### src/rtl/satd_pkg.sv
// Shared SATD datapath definitions: sample/residual widths, lane slicing and
// the saturating clip used by reconstruction and any later saturating stage.
package satd_pkg;

  localparam int unsigned LENGTH_DEF = 11;
  localparam int unsigned SAMPLE_W   = LENGTH_DEF + 1;
  localparam int unsigned RESID_W    = LENGTH_DEF + 2;

  function automatic int unsigned lane_lsb(input int unsigned lane, input int unsigned w);
    return lane * w;
  endfunction

  // Clamp a signed value into the unsigned range [0, 2^w - 1].
  function automatic logic [31:0] clip_u(input logic signed [31:0] s, input int unsigned w);
    logic signed [31:0] maxv;
    maxv = (32'sd1 <<< w) - 32'sd1;
    if (s < 0)
      return '0;
    else if (s > maxv)
      return maxv;
    else
      return s;
  endfunction

  function automatic logic clip_hit(input logic signed [31:0] s, input int unsigned w);
    logic signed [31:0] maxv;
    maxv = (32'sd1 <<< w) - 32'sd1;
    return (s < 0) || (s > maxv);
  endfunction

endpackage

### src/rtl/recon_lane.sv
// One reconstruction lane: sign-extended PRED+RESID adder and the clip of a
// registered sum. Purely combinational; the top owns the pipeline registers.
module recon_lane
  import satd_pkg::*;
#(
  parameter int unsigned LENGTH = LENGTH_DEF
) (
  input  logic [LENGTH:0]   pred_i,
  input  logic [LENGTH+1:0] resid_i,
  output logic [LENGTH+2:0] sum_o,
  input  logic [LENGTH+2:0] sum_i,
  output logic [LENGTH:0]   recon_o,
  output logic              sat_o
);

  localparam int unsigned SUM_W = LENGTH + 3;

  logic signed [31:0] sum_ext;

  // Adder feeds stage 1; clip consumes the stage-1 register, so the two
  // halves of this lane sit on opposite sides of that register.
  always_comb begin
    sum_o   = {2'b00, pred_i} + {resid_i[LENGTH+1], resid_i};
    sum_ext = {{(32 - SUM_W){sum_i[SUM_W-1]}}, sum_i};
    recon_o = (LENGTH + 1)'(clip_u(sum_ext, LENGTH + 1));
    sat_o   = clip_hit(sum_ext, LENGTH + 1);
  end

endmodule

### src/rtl/residual_reconstruct.sv
// Two-stage row reconstruction RECON = clip(PRED + RESID) with a stall-
// propagating valid/ready pipe and a per-block row tag.
module residual_reconstruct
  import satd_pkg::*;
#(
  parameter int unsigned LENGTH = LENGTH_DEF,
  parameter int unsigned WIDTH  = 8,
  parameter int unsigned HEIGHT = 16
) (
  input  logic                          clk,
  input  logic                          rst,
  input  logic                          in_valid,
  output logic                          in_ready,
  input  logic [(LENGTH+1)*WIDTH-1:0]   PRED,
  input  logic [(LENGTH+2)*WIDTH-1:0]   RESID,
  output logic                          out_valid,
  input  logic                          out_ready,
  output logic [(LENGTH+1)*WIDTH-1:0]   RECON,
  output logic [WIDTH-1:0]              out_sat,
  output logic [$clog2(HEIGHT)-1:0]     out_row,
  output logic                          out_last,
  output logic                          block_done
);

  localparam int unsigned SW    = LENGTH + 1;
  localparam int unsigned RW    = LENGTH + 2;
  localparam int unsigned SUMW  = LENGTH + 3;
  localparam int unsigned ROW_W = $clog2(HEIGHT);

  logic [ROW_W-1:0]             row_cnt_q;
  logic                         s1_valid_q;
  logic [WIDTH-1:0][SUMW-1:0]   s1_sum_q, sum_d;
  logic [ROW_W-1:0]             s1_row_q;
  logic                         out_valid_q;
  logic [WIDTH*SW-1:0]          recon_q, recon_d;
  logic [WIDTH-1:0]             sat_q, sat_d;
  logic [ROW_W-1:0]             row_q;
  logic                         last_q;
  logic                         s1_adv, s2_adv, accept;

  for (genvar i = 0; i < WIDTH; i++) begin : g_lane
    recon_lane #(.LENGTH(LENGTH)) u_lane (
      .pred_i  (PRED[lane_lsb(i, SW) +: SW]),
      .resid_i (RESID[lane_lsb(i, RW) +: RW]),
      .sum_o   (sum_d[i]),
      .sum_i   (s1_sum_q[i]),
      .recon_o (recon_d[lane_lsb(i, SW) +: SW]),
      .sat_o   (sat_d[i])
    );
  end

  always_comb begin
    s2_adv     = !out_valid_q || out_ready;
    s1_adv     = !s1_valid_q || s2_adv;
    in_ready   = s1_adv;
    accept     = in_valid && s1_adv;
    out_valid  = out_valid_q;
    RECON      = recon_q;
    out_sat    = sat_q;
    out_row    = row_q;
    out_last   = last_q;
    block_done = out_valid_q && out_ready && last_q;
  end

  // Counter wraps HEIGHT-1 -> 0 naturally since HEIGHT is a power of two.
  always_ff @(posedge clk or posedge rst) begin
    if (rst) begin
      row_cnt_q   <= '0;
      s1_valid_q  <= 1'b0;
      s1_sum_q    <= '0;
      s1_row_q    <= '0;
      out_valid_q <= 1'b0;
      recon_q     <= '0;
      sat_q       <= '0;
      row_q       <= '0;
      last_q      <= 1'b0;
    end else begin
      if (accept)
        row_cnt_q <= row_cnt_q + 1'b1;
      if (s1_adv) begin
        s1_valid_q <= in_valid;
        if (in_valid) begin
          s1_sum_q <= sum_d;
          s1_row_q <= row_cnt_q;
        end
      end
      if (s2_adv) begin
        out_valid_q <= s1_valid_q;
        if (s1_valid_q) begin
          recon_q <= recon_d;
          sat_q   <= sat_d;
          row_q   <= s1_row_q;
          last_q  <= (s1_row_q == ROW_W'(HEIGHT - 1));
        end
      end
    end
  end

endmodule
### config.mk
export PLATFORM = ihp-sg13g2
export DESIGN_NAME = residual_reconstruct
export DESIGN_NICKNAME = d
export VERILOG_FILES = /design/src/rtl/satd_pkg.sv /design/src/rtl/recon_lane.sv /design/src/rtl/residual_reconstruct.sv
export SDC_FILE = /design/constraint.sdc
export NUM_CORES = 1
export LEC_CHECK = 0
export BUFFER_PORTS_ARGS = -buffer_cell sg13g2_buf_2
export CAP_MARGIN = 20
export CORE_MARGIN = 20
export CORE_UTILIZATION = 45
export CTS_CLUSTER_SIZE = 7
export DETAILED_ROUTE_END_ITERATION = 10
export PLACE_DENSITY = 0.79
export SYNTH_ARGS = -nofsm -noshare
export SYNTH_HDL_FRONTEND = slang
export SYNTH_HIERARCHICAL = 1
export SYNTH_SLANG_ARGS = --single-unit
export TNS_END_PERCENT = 1
### constraint.sdc
create_clock -name clk -period 5.25 [get_ports clk]
set_clock_uncertainty 0.1 [all_clocks]
set_input_delay 1.05 -clock clk [delete_from_list [all_inputs] [get_ports clk]]
set_output_delay 1.05 -clock clk [all_outputs]
set_load 0.01 [all_outputs]
### ihp-sg13g2_excerpts/config.mk
# Some lines of ihp-sg13g2/config.mk
# A value set with ?= is a default, which the design's own settings replace.
export DONT_USE_CELLS += \
sg13g2_lgcp_1 \
sg13g2_sighold \
sg13g2_slgcp_1 \
sg13g2_dfrbp_2
export CORE_MARGIN ?= 17.5
export PLACE_DENSITY ?= 0.65
export MIN_ROUTING_LAYER    ?= Metal2
export MAX_ROUTING_LAYER    ?= Metal5
### ihp-sg13g2_excerpts/tech.lef
# Some lines of ihp-sg13g2/lef/sg13g2_tech.lef
LAYER Metal2
  TYPE ROUTING ;
  DIRECTION VERTICAL ;
  PITCH 0.48 ;
  WIDTH 0.20 ;
END Metal2
LAYER Metal3
  TYPE ROUTING ;
  DIRECTION HORIZONTAL ;
  PITCH 0.42 ;
  WIDTH 0.20 ;
END Metal3
LAYER Metal4
  TYPE ROUTING ;
  DIRECTION VERTICAL ;
  PITCH 0.48 ;
  WIDTH 0.20 ;
END Metal4
LAYER Metal5
  TYPE ROUTING ;
  DIRECTION HORIZONTAL ;
  PITCH 0.42 ;
  WIDTH 0.20 ;
END Metal5
# Some lines of ihp-sg13g2/lef/sg13g2_stdcell.lef
SITE CoreSite
  CLASS CORE ;
  SIZE 0.48 BY 3.78 ;
END CoreSite
### ihp-sg13g2_excerpts/setRC.tcl
# Some lines of ihp-sg13g2/setRC.tcl
# kohm/um and pF/um, for estimates until the routed wires are extracted.
set_layer_rc -layer Metal2 -resistance 2.53519E-03 -capacitance 1.69121E-04
set_layer_rc -layer Metal3 -resistance 1.54329E-03 -capacitance 1.82832E-04
set_layer_rc -layer Metal4 -resistance 6.31424E-04 -capacitance 1.66454E-04
set_layer_rc -layer Metal5 -resistance 6.84051E-04 -capacitance 8.57431E-05
set_wire_rc -signal -resistance 2.07259E-03 -capacitance 1.73072E-04
set_wire_rc -clock -resistance 2.48603E-03 -capacitance 1.44812E-04
### ihp-sg13g2_excerpts/cells.lib
/* Parts of the Liberty data used for synthesis and timing (excerpt, values as in the source).
   Cells: for some kinds of gate, the type with the most instances after synthesis of run 1. It also
   covers part of the worst setup path after layout of run 1. Some of that path's arcs have their
   delay table, with only the index points near the path's slews and loads. Other cells, attributes
   and tables are omitted. */
/* ihp-sg13g2/lib/sg13g2_stdcell_typ_1p20V_25C.lib */
library (sg13g2_stdcell_typ_1p20V_25C) {
  delay_model : table_lookup;
  capacitive_load_unit (1,pf);
  leakage_power_unit : "1pW";
  time_unit : "1ns";
  voltage_unit : "1V";
  input_threshold_pct_fall : 50;
  input_threshold_pct_rise : 50;
  nom_temperature : 25;
  nom_voltage : 1.2;
  output_threshold_pct_fall : 50;
  output_threshold_pct_rise : 50;
  slew_lower_threshold_pct_fall : 20;
  slew_lower_threshold_pct_rise : 20;
  slew_upper_threshold_pct_fall : 80;
  slew_upper_threshold_pct_rise : 80;
  operating_conditions (sg13g2_stdcell_typ_1p20V_25C) {
    process : 1;
    temperature : 25;
    voltage : 1.2;
  }
  lu_table_template (TIMING_DELAY_7x7ds1) {
    variable_1 : input_net_transition;
    variable_2 : total_output_net_capacitance;
  }
  cell (sg13g2_buf_2) {
    area : 9.072;
    pin (X) {
      direction : "output";
      function : "A";
      timing () {
        related_pin : "A";
        timing_sense : positive_unate;
        timing_type : combinational;
        cell_fall (TIMING_DELAY_7x7ds1) {
          index_1 ("0.0186, 0.0966, 0.174, 0.3294");
          index_2 ("0.001, 0.0468");
          values ( \
            "0.0610477, 0.122568", \
            "0.0973287, 0.160149", \
            "0.121182, 0.185907", \
            "0.154834, 0.224317" \
          );
        }
      }
    }
    pin (A) {
      direction : "input";
      capacitance : 0.00261926;
      rise_capacitance : 0.002663;
      fall_capacitance : 0.00257552;
    }
  }
  cell (sg13g2_dfrbpq_1) {
    area : 48.9888;
    cell_leakage_power : 510.516;
    pin (Q) {
      direction : "output";
      function : "IQ";
    }
    pin (CLK) {
      direction : "input";
      capacitance : 0.00276968;
      rise_capacitance : 0.00296935;
      fall_capacitance : 0.00253673;
    }
    pin (D) {
      direction : "input";
      capacitance : 0.00141962;
      rise_capacitance : 0.00140953;
      fall_capacitance : 0.00142972;
    }
    pin (RESET_B) {
      direction : "input";
      capacitance : 0.00508666;
      rise_capacitance : 0.00509659;
      fall_capacitance : 0.00507838;
    }
    ff (IQ,IQN) {
      clear : "RESET_B'";
      clocked_on : "CLK";
      next_state : "D";
    }
  }
  cell (sg13g2_mux2_1) {
    area : 18.144;
    cell_leakage_power : 246.339;
    pin (X) {
      direction : "output";
      function : "(!S*A0)+(S*A1)";
    }
    pin (A0) {
      direction : "input";
      capacitance : 0.00278055;
      rise_capacitance : 0.00282301;
      fall_capacitance : 0.00273808;
    }
    pin (A1) {
      direction : "input";
      capacitance : 0.00288461;
      rise_capacitance : 0.0029269;
      fall_capacitance : 0.00284232;
    }
    pin (S) {
      direction : "input";
      capacitance : 0.00505031;
      rise_capacitance : 0.00509659;
      fall_capacitance : 0.00500403;
    }
  }
  cell (sg13g2_nand2_1) {
    area : 7.2576;
    cell_leakage_power : 81.2456;
    pin (Y) {
      direction : "output";
      function : "!(A*B)";
    }
    pin (A) {
      direction : "input";
      capacitance : 0.00288593;
      rise_capacitance : 0.00292764;
      fall_capacitance : 0.00284422;
    }
    pin (B) {
      direction : "input";
      capacitance : 0.00297812;
      rise_capacitance : 0.00309603;
      fall_capacitance : 0.0028602;
    }
  }
  cell (sg13g2_nand3b_1) {
    area : 12.7008;
    pin (Y) {
      direction : "output";
      function : "!(!A_N*B*C)";
      timing () {
        related_pin : "A_N";
        timing_sense : positive_unate;
        timing_type : combinational;
        cell_fall (TIMING_DELAY_7x7ds1) {
          index_1 ("0.0186, 0.0966");
          index_2 ("0.001, 0.0234, 0.039");
          values ( \
            "0.0761481, 0.214057, 0.307378", \
            "0.107709, 0.245637, 0.339225" \
          );
        }
      }
    }
    pin (A_N) {
      direction : "input";
      capacitance : 0.00222256;
      rise_capacitance : 0.00225252;
      fall_capacitance : 0.00219259;
    }
    pin (B) {
      direction : "input";
      capacitance : 0.00297309;
      rise_capacitance : 0.00307879;
      fall_capacitance : 0.00286738;
    }
    pin (C) {
      direction : "input";
      capacitance : 0.00298984;
      rise_capacitance : 0.00311115;
      fall_capacitance : 0.00286853;
    }
  }
  cell (sg13g2_nor2_1) {
    area : 7.2576;
    cell_leakage_power : 82.9235;
    pin (Y) {
      direction : "output";
      function : "!(A+B)";
    }
    pin (A) {
      direction : "input";
      capacitance : 0.00304068;
      rise_capacitance : 0.00301218;
      fall_capacitance : 0.00306918;
    }
    pin (B) {
      direction : "input";
      capacitance : 0.00291906;
      rise_capacitance : 0.00299277;
      fall_capacitance : 0.00284534;
    }
  }
  cell (sg13g2_xnor2_1) {
    area : 14.5152;
    cell_leakage_power : 194.767;
    pin (Y) {
      direction : "output";
      function : "!(A^B)";
    }
    pin (A) {
      direction : "input";
      capacitance : 0.00562179;
      rise_capacitance : 0.00565498;
      fall_capacitance : 0.0055886;
    }
    pin (B) {
      direction : "input";
      capacitance : 0.00508831;
      rise_capacitance : 0.00510961;
      fall_capacitance : 0.00506701;
    }
  }
}
# == Yosys cells after proc, flatten, opt, wreduce, memory -nomap -nowiden ==
# Cells that the tools add are included.
# word_totals
wordCells,75
out_inout_bits,112
register_bits,231
in_bits,204
# op_classes
mux,16
addsub,9
n_lt_le_gt_ge,16
reduce_logical,17
eq_ne,1
# ops
operator,count
12-bit 2-to-1 mux,16
13-bit by 13-bit adder with 14-bit output,8
14-bit by 13-bit > comparator with 1-bit output (second input constant),8
14-bit by 1-bit < comparator with 1-bit output (second input constant),8
1-bit logical OR,10
4-bit by 1-bit adder with 4-bit output (second input constant),1
4-bit == test (second input constant),1
2-bit AND reduction,2
1-bit logical AND,3
1-bit zero test,2

# == Longest topological paths before layout ==
# Gate-level depths: netlist of run 1.
# logic_depth
ltp_word,4
depth_mapped,10
depth_no_buf,10

# == By module ==
# Netlist of run 1, hierarchy kept.
# modules_own_cells
mod,seq_area_each_um2,instances,cells_each,area_each_um2
residual_reconstruct,11316.4,1,499,16284.2
recon_lane,0.0,8,109,1074.0

# == Least setup slack after synthesis of run 1 ==
# OpenSTA, ideal clock, no wires.
# synth_timing
path_kind,input port to flip-flop
start,in RESID[91]
end,reg s1_sum_q[110] (netlist bit)
path_buffers,0
setup_slack_ns,2.810
setup_ns,0.118
stages,10
arrival_time_ns,2.222
path_cell_list,a22oi_1 o21ai_1 a21o_1 nand4_1 nand4_1 a21oi_1 o21ai_1 a221oi_1 xnor2_1 mux2_2
# synth_lines
element,line_no,source
"start, declared",residual_reconstruct.sv:15,"input logic [(LENGTH+2)*WIDTH-1:0] RESID,"
"end signal, assigned",residual_reconstruct.sv:83,s1_sum_q <= sum_d;
"end, declared",residual_reconstruct.sv:32,"logic [WIDTH-1:0][SUMW-1:0] s1_sum_q, sum_d;"

# == Final worst setup path of run 1 ==
# layout_timing
start,in out_ready
end,out in_ready
# layout_via
elab_chain_cells,2
# layout_lines
element,line_no,source
"start, declared",residual_reconstruct.sv:17,"input logic out_ready,"
1-bit logical OR,residual_reconstruct.sv:53,s2_adv = !out_valid_q || out_ready;
1-bit logical OR,residual_reconstruct.sv:54,s1_adv = !s1_valid_q || s2_adv;
"end, declared",residual_reconstruct.sv:13,"output logic in_ready,"
# No other way between the ends.

# == Cells and area after synthesis of run 1, for the excerpt's cell types ==
# synth_cells_by_type
cell,count,area_um2
nor2_1,264,1916.0
dfrbpq_1,231,11316.4
mux2_1,188,3411.1
xnor2_1,148,2148.2
nand2_1,73,529.8
nand3b_1,9,114.3
types not in the excerpt (23),458,5440.5
total,1371,24876.3

# == Worst setup path after layout of run 1, arc by arc ==
# With extracted wires. A load is pins plus wire; the timer also models wire resistance, so a delay can differ from the table's value at that load.
# layout_launch
path_kind,input port to output port
input_arrival_ns,1.0500
# layout_arcs
cell,pins,edges,input_wire_delay_ns,input_transition_ns,output_load_pF,cell_delay_ns,t_out_ns
buf_2,A->X,fall->fall,0.0001,0.0001,0.0113,0.0662,1.1162
nand3b_1,A_N->Y,fall->fall,0.0001,0.0290,0.0314,0.2658,1.3821
buf_2,A->X,fall->fall,0.0002,0.2760,0.0156,0.1648,1.5471
# layout_capture
arrival_time_ns,1.5473
required_ns,4.1000
setup_slack_ns,2.5527

==> reports/summary.txt, run 1 <==
DP HPWL: 42010 µm
largest net degree at the start of global routing: 9
DR vias: 10627
placed insts: 1735
cts repair resizes: 0
gr ovfl total: 0
RSZ-0062 raised after global routing: false
sequential fraction of the synthesis area: 45.49%
Syn Inst Count: 1371
Hold WC Path Type: reg -> reg
Final Max Slew Viols: 0
Power, Total: 6.646 mW
crit-path cells: buf_2, nand3b_1, buf_2
register bit total from synthesis: 231
H-tree depth: 3
Routed Antenna Nets: 0
Final min period: 2.697 ns
most frequent cell after synthesis: nor2_1
total core area: 54120 µm²
# Taps: 0
Routed WL: 50750 µm
CTS max path bufs: 3
setup TNS: 0 ns
delay-heaviest family, CP: simple AND/OR/NAND/NOR gates
max-fanout violation count: 0
first-pass GRT wire length: 77100 µm
Hold WS: 0.1811 ns
fin crit share: 51.38%
via/cell ratio: 5.957
Crit Path Class: in -> out
Worst EP required: 4.10 ns
Slowest cell on crit path: nand3b_1
Syn. warnings: 11
final core utilization: 54.84%
Overall Global Routing Usage: 8.604%
CP Data Arrival Time: 1.55 ns
Avg Inst Size Synth: 18.15 µm²
Leak: 1756 nW
Mapped Nets: 1575
PnR worst setup slack: 2.553 ns
CP bufs+invs: 2
Initial DRC Count: 483
Synth top area share: 45.49%
Yosys cell types: 29
Main synth FF type: dfrbpq_1
outcome: complete, no violations
leading area contributor after synthesis: dfrbpq_1
Port Buffers: 315
most frequent cells after synthesis: 264 x nor2_1, 231 x dfrbpq_1, 188 x mux2_1
CTS tree: built
MaxCap Viol Count: 0
post-CTS setup buffers: 0
TritonRoute pass-1 iters: 5
fin nets: 1983
clock-pin slew on the worst setup and hold paths: 0.02 ns
Worst-Margin Slew: 0.2903 ns
Area Overhead vs Synth: 19.30%
initial antenna violation count: 0
DIE HEIGHT: 275.1 µm
Finish-stage setup viols: 0
most frequent CP cell: buf_2
Die ar.: 75690 µm²
power density cells: 223.9 nW/µm²
worst vdd ir: 4.791 mV
Placement Cell Area: 27650 µm²
hold buffer count at cts: 0
GPL Wtd Cong: 0.5912
final hold vios: 0
DIE WIDTH: 275.1 µm
Max Fclk: 0.3707 GHz
Layout Cells excl Fill: 1784
diode count: 0
CP Capture Type: primary output
routed len/inst: 28.45 µm
Synth area leaders: dfrbpq_1 45%, mux2_1 14%, xnor2_1 8.6%
initial core utilization: 45.97%
IO Count: 316
clock latency on the worst-skew pair: 0.30 ns
final instance area: 29680 µm²
CP max FO: 6
delay of the slowest critical-path stage: 0.27 ns
clock net sink count: 231
share of cells above drive strength 1: 22.65%
vias in the first global route: 10931
startpoint type of the worst setup path: input pin
post-place setup slack: 2.283 ns
normalized max-slew margin: 88.42%
Num CTS Buffers: 42
CTS root buf: buf_8
std cell rows: 61
Post-Synthesis Cell Area: 24880 µm²
DRC Markers: 0
==> power breakdown <==
group	internal (mW)	switching, mW	total [mW]
registers	3.20	0.273	3.47
logic	0.758	0.637	1.40
clock network	1.23	0.551	1.78
total	5.18	1.46	6.65
==> registers in the layout, summed over array words and instances (netlist names) <==
| signal | count |
|---|---|
| out_valid | 1 |
| out_row | 4 |
| s1_row_q | 4 |
| s1_valid_q | 1 |
| out_last | 1 |
| out_sat | 8 |
| RECON | 96 |
| row_cnt_q | 4 |
| s1_sum_q | 112 |
==> path summary, 6_finish.rpt <==
kind                              start            to  depth (start not counted)  slack (ns)
max reg2reg                   out_valid  s1_sum_q[17]                          7        3.24
min in group asynchronous           rst  s1_sum_q[13]                          2        0.94
min reg2reg                row_cnt_q[3]  row_cnt_q[3]                          1        0.18
max in group asynchronous           rst  s1_sum_q[19]                          8        2.84
max                           out_ready      in_ready                          3        2.55
min                        row_cnt_q[3]  row_cnt_q[3]                          1        0.18
==> cells by family after synthesis <==
kind of cell,after synthesis,synth area share (%)
AO/OA/AOI/OAI,160,6.765
XOR/XNOR,196,11.44
AND/OR/NAND/NOR,500,16.25
flip-flops,231,45.49
multiplexers,225,16.68
buffers and inverters,59,3.377
==> per-layer routing <==
layer   track usage (%)  wire [µm]
Metal2            21.57      27450
Metal3            13.60      22200
Metal4          0.09033       1099
Metal5                0          0
==> cell usage in the layout, fill, tap and decap left out <==
cell / n
a21o_1: 40
a21oi_1: 16
a221oi_1: 8
a22oi_1: 24
and2_1: 57
and3_1: 1
and4_1: 1
buf_1: 90
buf_16: 40
buf_2: 316
buf_8: 9
dfrbpq_1: 231
inv_1: 16
inv_2: 1
mux2_1: 188
mux2_2: 37
nand2_1: 73
nand2_2: 1
nand2b_1: 3
nand3_1: 10
nand3b_1: 9
nand4_1: 25
nor2_1: 264
nor2b_1: 16
nor3_1: 8
o21ai_1: 72
or2_1: 24
or3_1: 8
xnor2_1: 148
xor2_1: 48
==> layout make-up <==
cell class / count / area (µm²)
Clock buffer: 49 / 2027
Fill cell: 2841 / 24440
Inverter: 17 / 94.35
Multi-Input combinational cell: 1081 / 12720
Sequential cell: 231 / 11320
Timing Repair Buffer: 406 / 3520
Note: power is estimated with default switching activity, not from simulation.
==> inputs of run 2 (changes only) <==
--- a/config.mk
+++ b/config.mk
@@ -11,7 +11,7 @@
 export CORE_UTILIZATION = 45
 export CTS_CLUSTER_SIZE = 7
 export DETAILED_ROUTE_END_ITERATION = 10
-export PLACE_DENSITY = 0.79
+export PLACE_DENSITY = 0.76
 export SYNTH_ARGS = -nofsm -noshare
 export SYNTH_HDL_FRONTEND = slang
 export SYNTH_HIERARCHICAL = 1
==> constraint.sdc (replaced) <==
create_clock -name clk -period 2.6 [get_ports clk]
set_clock_uncertainty 0.1 [all_clocks]
set_input_delay 0.52 -clock clk [delete_from_list [all_inputs] [get_ports clk]]
set_output_delay 0.52 -clock clk [all_outputs]
set_load 0.01 [all_outputs]
==> run 2 against run 1 <==
Against the previous run: hold slack better by 0.0033 ns; clock power up 100%; critical path depth up 8; die area unchanged; clock-buffer cell count unchanged; wire length down 1.3%; setup slack worse by 1.9 ns; largest cell class unchanged; first-iteration DRC count down 5.6%; critical path type is now in -> reg.
==> reports/summary.txt, run 2 (synthesized netlist as in run 1, its figures left out) <==
diode count: 0
max reg flops: 112
DP HPWL: 41680 µm
Initial DRC Count: 456
Final Max Slew Viols: 0
final hold vios: 0
Finish-stage setup viols: 0
normalized max-slew margin: 84.71%
post-CTS setup buffers: 0
worst vdd ir: 8.950 mV
final instance area: 29810 µm²
max-fanout violation count: 0
Worst EP required: 2.68 ns
final core utilization: 55.07%
commonest non-fill, non-tap cell in the layout: buf_2
DIE HEIGHT: 275.1 µm
CP Data Arrival Time: 2.06 ns
clock net sink count: 231
Num CTS Buffers: 42
placed insts: 1747
H-tree depth: 3
Routed WL: 50110 µm
Placement Cell Area: 27780 µm²
initial antenna violation count: 0
Final min period: 1.984 ns
setup TNS: 0 ns
CTS tree: built
Area Overhead vs Synth: 19.82%
# Taps: 0
GPL Wtd Cong: 0.5836
power density cells: 449.3 nW/µm²
first-pass GRT wire length: 75890 µm
MaxCap Viol Count: 0
Hold WC Path Type: reg -> reg
Routed Antenna Nets: 0
fin crit share: 76.32%
Worst-Margin Slew: 0.3835 ns
CP Capture Type: flop
DR vias: 10557
share of cells above drive strength 1: 23.05%
Largest Register: s1_sum_q
initial core utilization: 45.97%
Overall Global Routing Usage: 8.418%
total core area: 54120 µm²
DIE WIDTH: 275.1 µm
post-place setup slack: 0.3308 ns
Die ar.: 75690 µm²
TritonRoute pass-1 iters: 5
commonest cells after routing, fill and taps aside: 324 x buf_2, 264 x nor2_1, 231 x dfrbpq_1
std cell rows: 61
reg-to-reg setup timing slack: 1.08 ns
fin nets: 1995
Leak: 1750 nW
vias in the first global route: 10816
routed len/inst: 27.90 µm
DRC Markers: 0
CTS max path bufs: 3
Crit Path Class: in -> reg
gr ovfl total: 0
IO Count: 316
via/cell ratio: 5.878
outcome: complete, no violations
hold buffer count at cts: 0
CTS root buf: buf_8
PnR worst setup slack: 0.6157 ns
cts repair resizes: 0
clock-pin slew on the worst setup and hold paths: 0.02 ns
startpoint type of the worst setup path: input pin
Port Buffers: 315
CP max FO: 4
RSZ-0062 raised after global routing: false
Max Fclk: 0.5040 GHz
largest net degree at the start of global routing: 9
Layout Cells excl Fill: 1796
clock latency on the worst-skew pair: 0.29 ns
[run 2: path summary, 6_finish.rpt]
path,from,to,depth (start not counted)
min reg2reg,row_cnt_q[3],row_cnt_q[3],1
max,PRED[40],s1_sum_q[54],11
min,row_cnt_q[3],row_cnt_q[3],1
min in group asynchronous,rst,s1_sum_q[66],2
max reg2reg,out_valid,RECON[3],5
max in group asynchronous,rst,RECON[26],5
[run 2: layout make-up]
class,count,area (µm²)
sequential,231,11320
clock buffer,49,2027
timing repair buffer,418,3645
fill,2844,24310
inverter,17,97.98
multi-input combinational,1081,12720
[run 2: where the power goes]
| part | internal, mW | switching (mW) | total (mW) |
|---|---|---|---|
| Combinational | 1.54 | 1.27 | 2.81 |
| Sequential | 6.46 | 0.535 | 6.99 |
| Clock | 2.48 | 1.11 | 3.59 |
| Total | 10.5 | 2.92 | 13.4 |
[run 2: per-layer routing]
metal | up-vias | wire [µm] | track usage [%]
Metal2 | 4729 | 26710 | 20.46
Metal1 | 5690 | - | -
Metal5 | - | 0 | 0
Metal3 | 138 | 22590 | 13.86
Metal4 | 0 | 809 | 0.02823
[run 2: per-stage QoR]
step / hold WS, ns / power, mW
6_report: 0.1844 / 13.39
5_1_grt: 0.2098 / 13.94
4_1_cts: 0.1870 / 13.49
3_5_place_dp: 0.1858 / 9.877
3_3_place_gp: 0.1711 / 9.802
2_1_floorplan: 0.1599 / 8.604
[run 2: worst max-delay path, stage by stage]
cell	delay [ns]
buf_2	0.08
a22oi_1	0.13
nor2b_1	0.14
o21ai_1	0.12
nand4_1	0.06
nand4_1	0.20
a21oi_1	0.16
o21ai_1	0.11
a221oi_1	0.25
xnor2_1	0.16
mux2_1	0.13
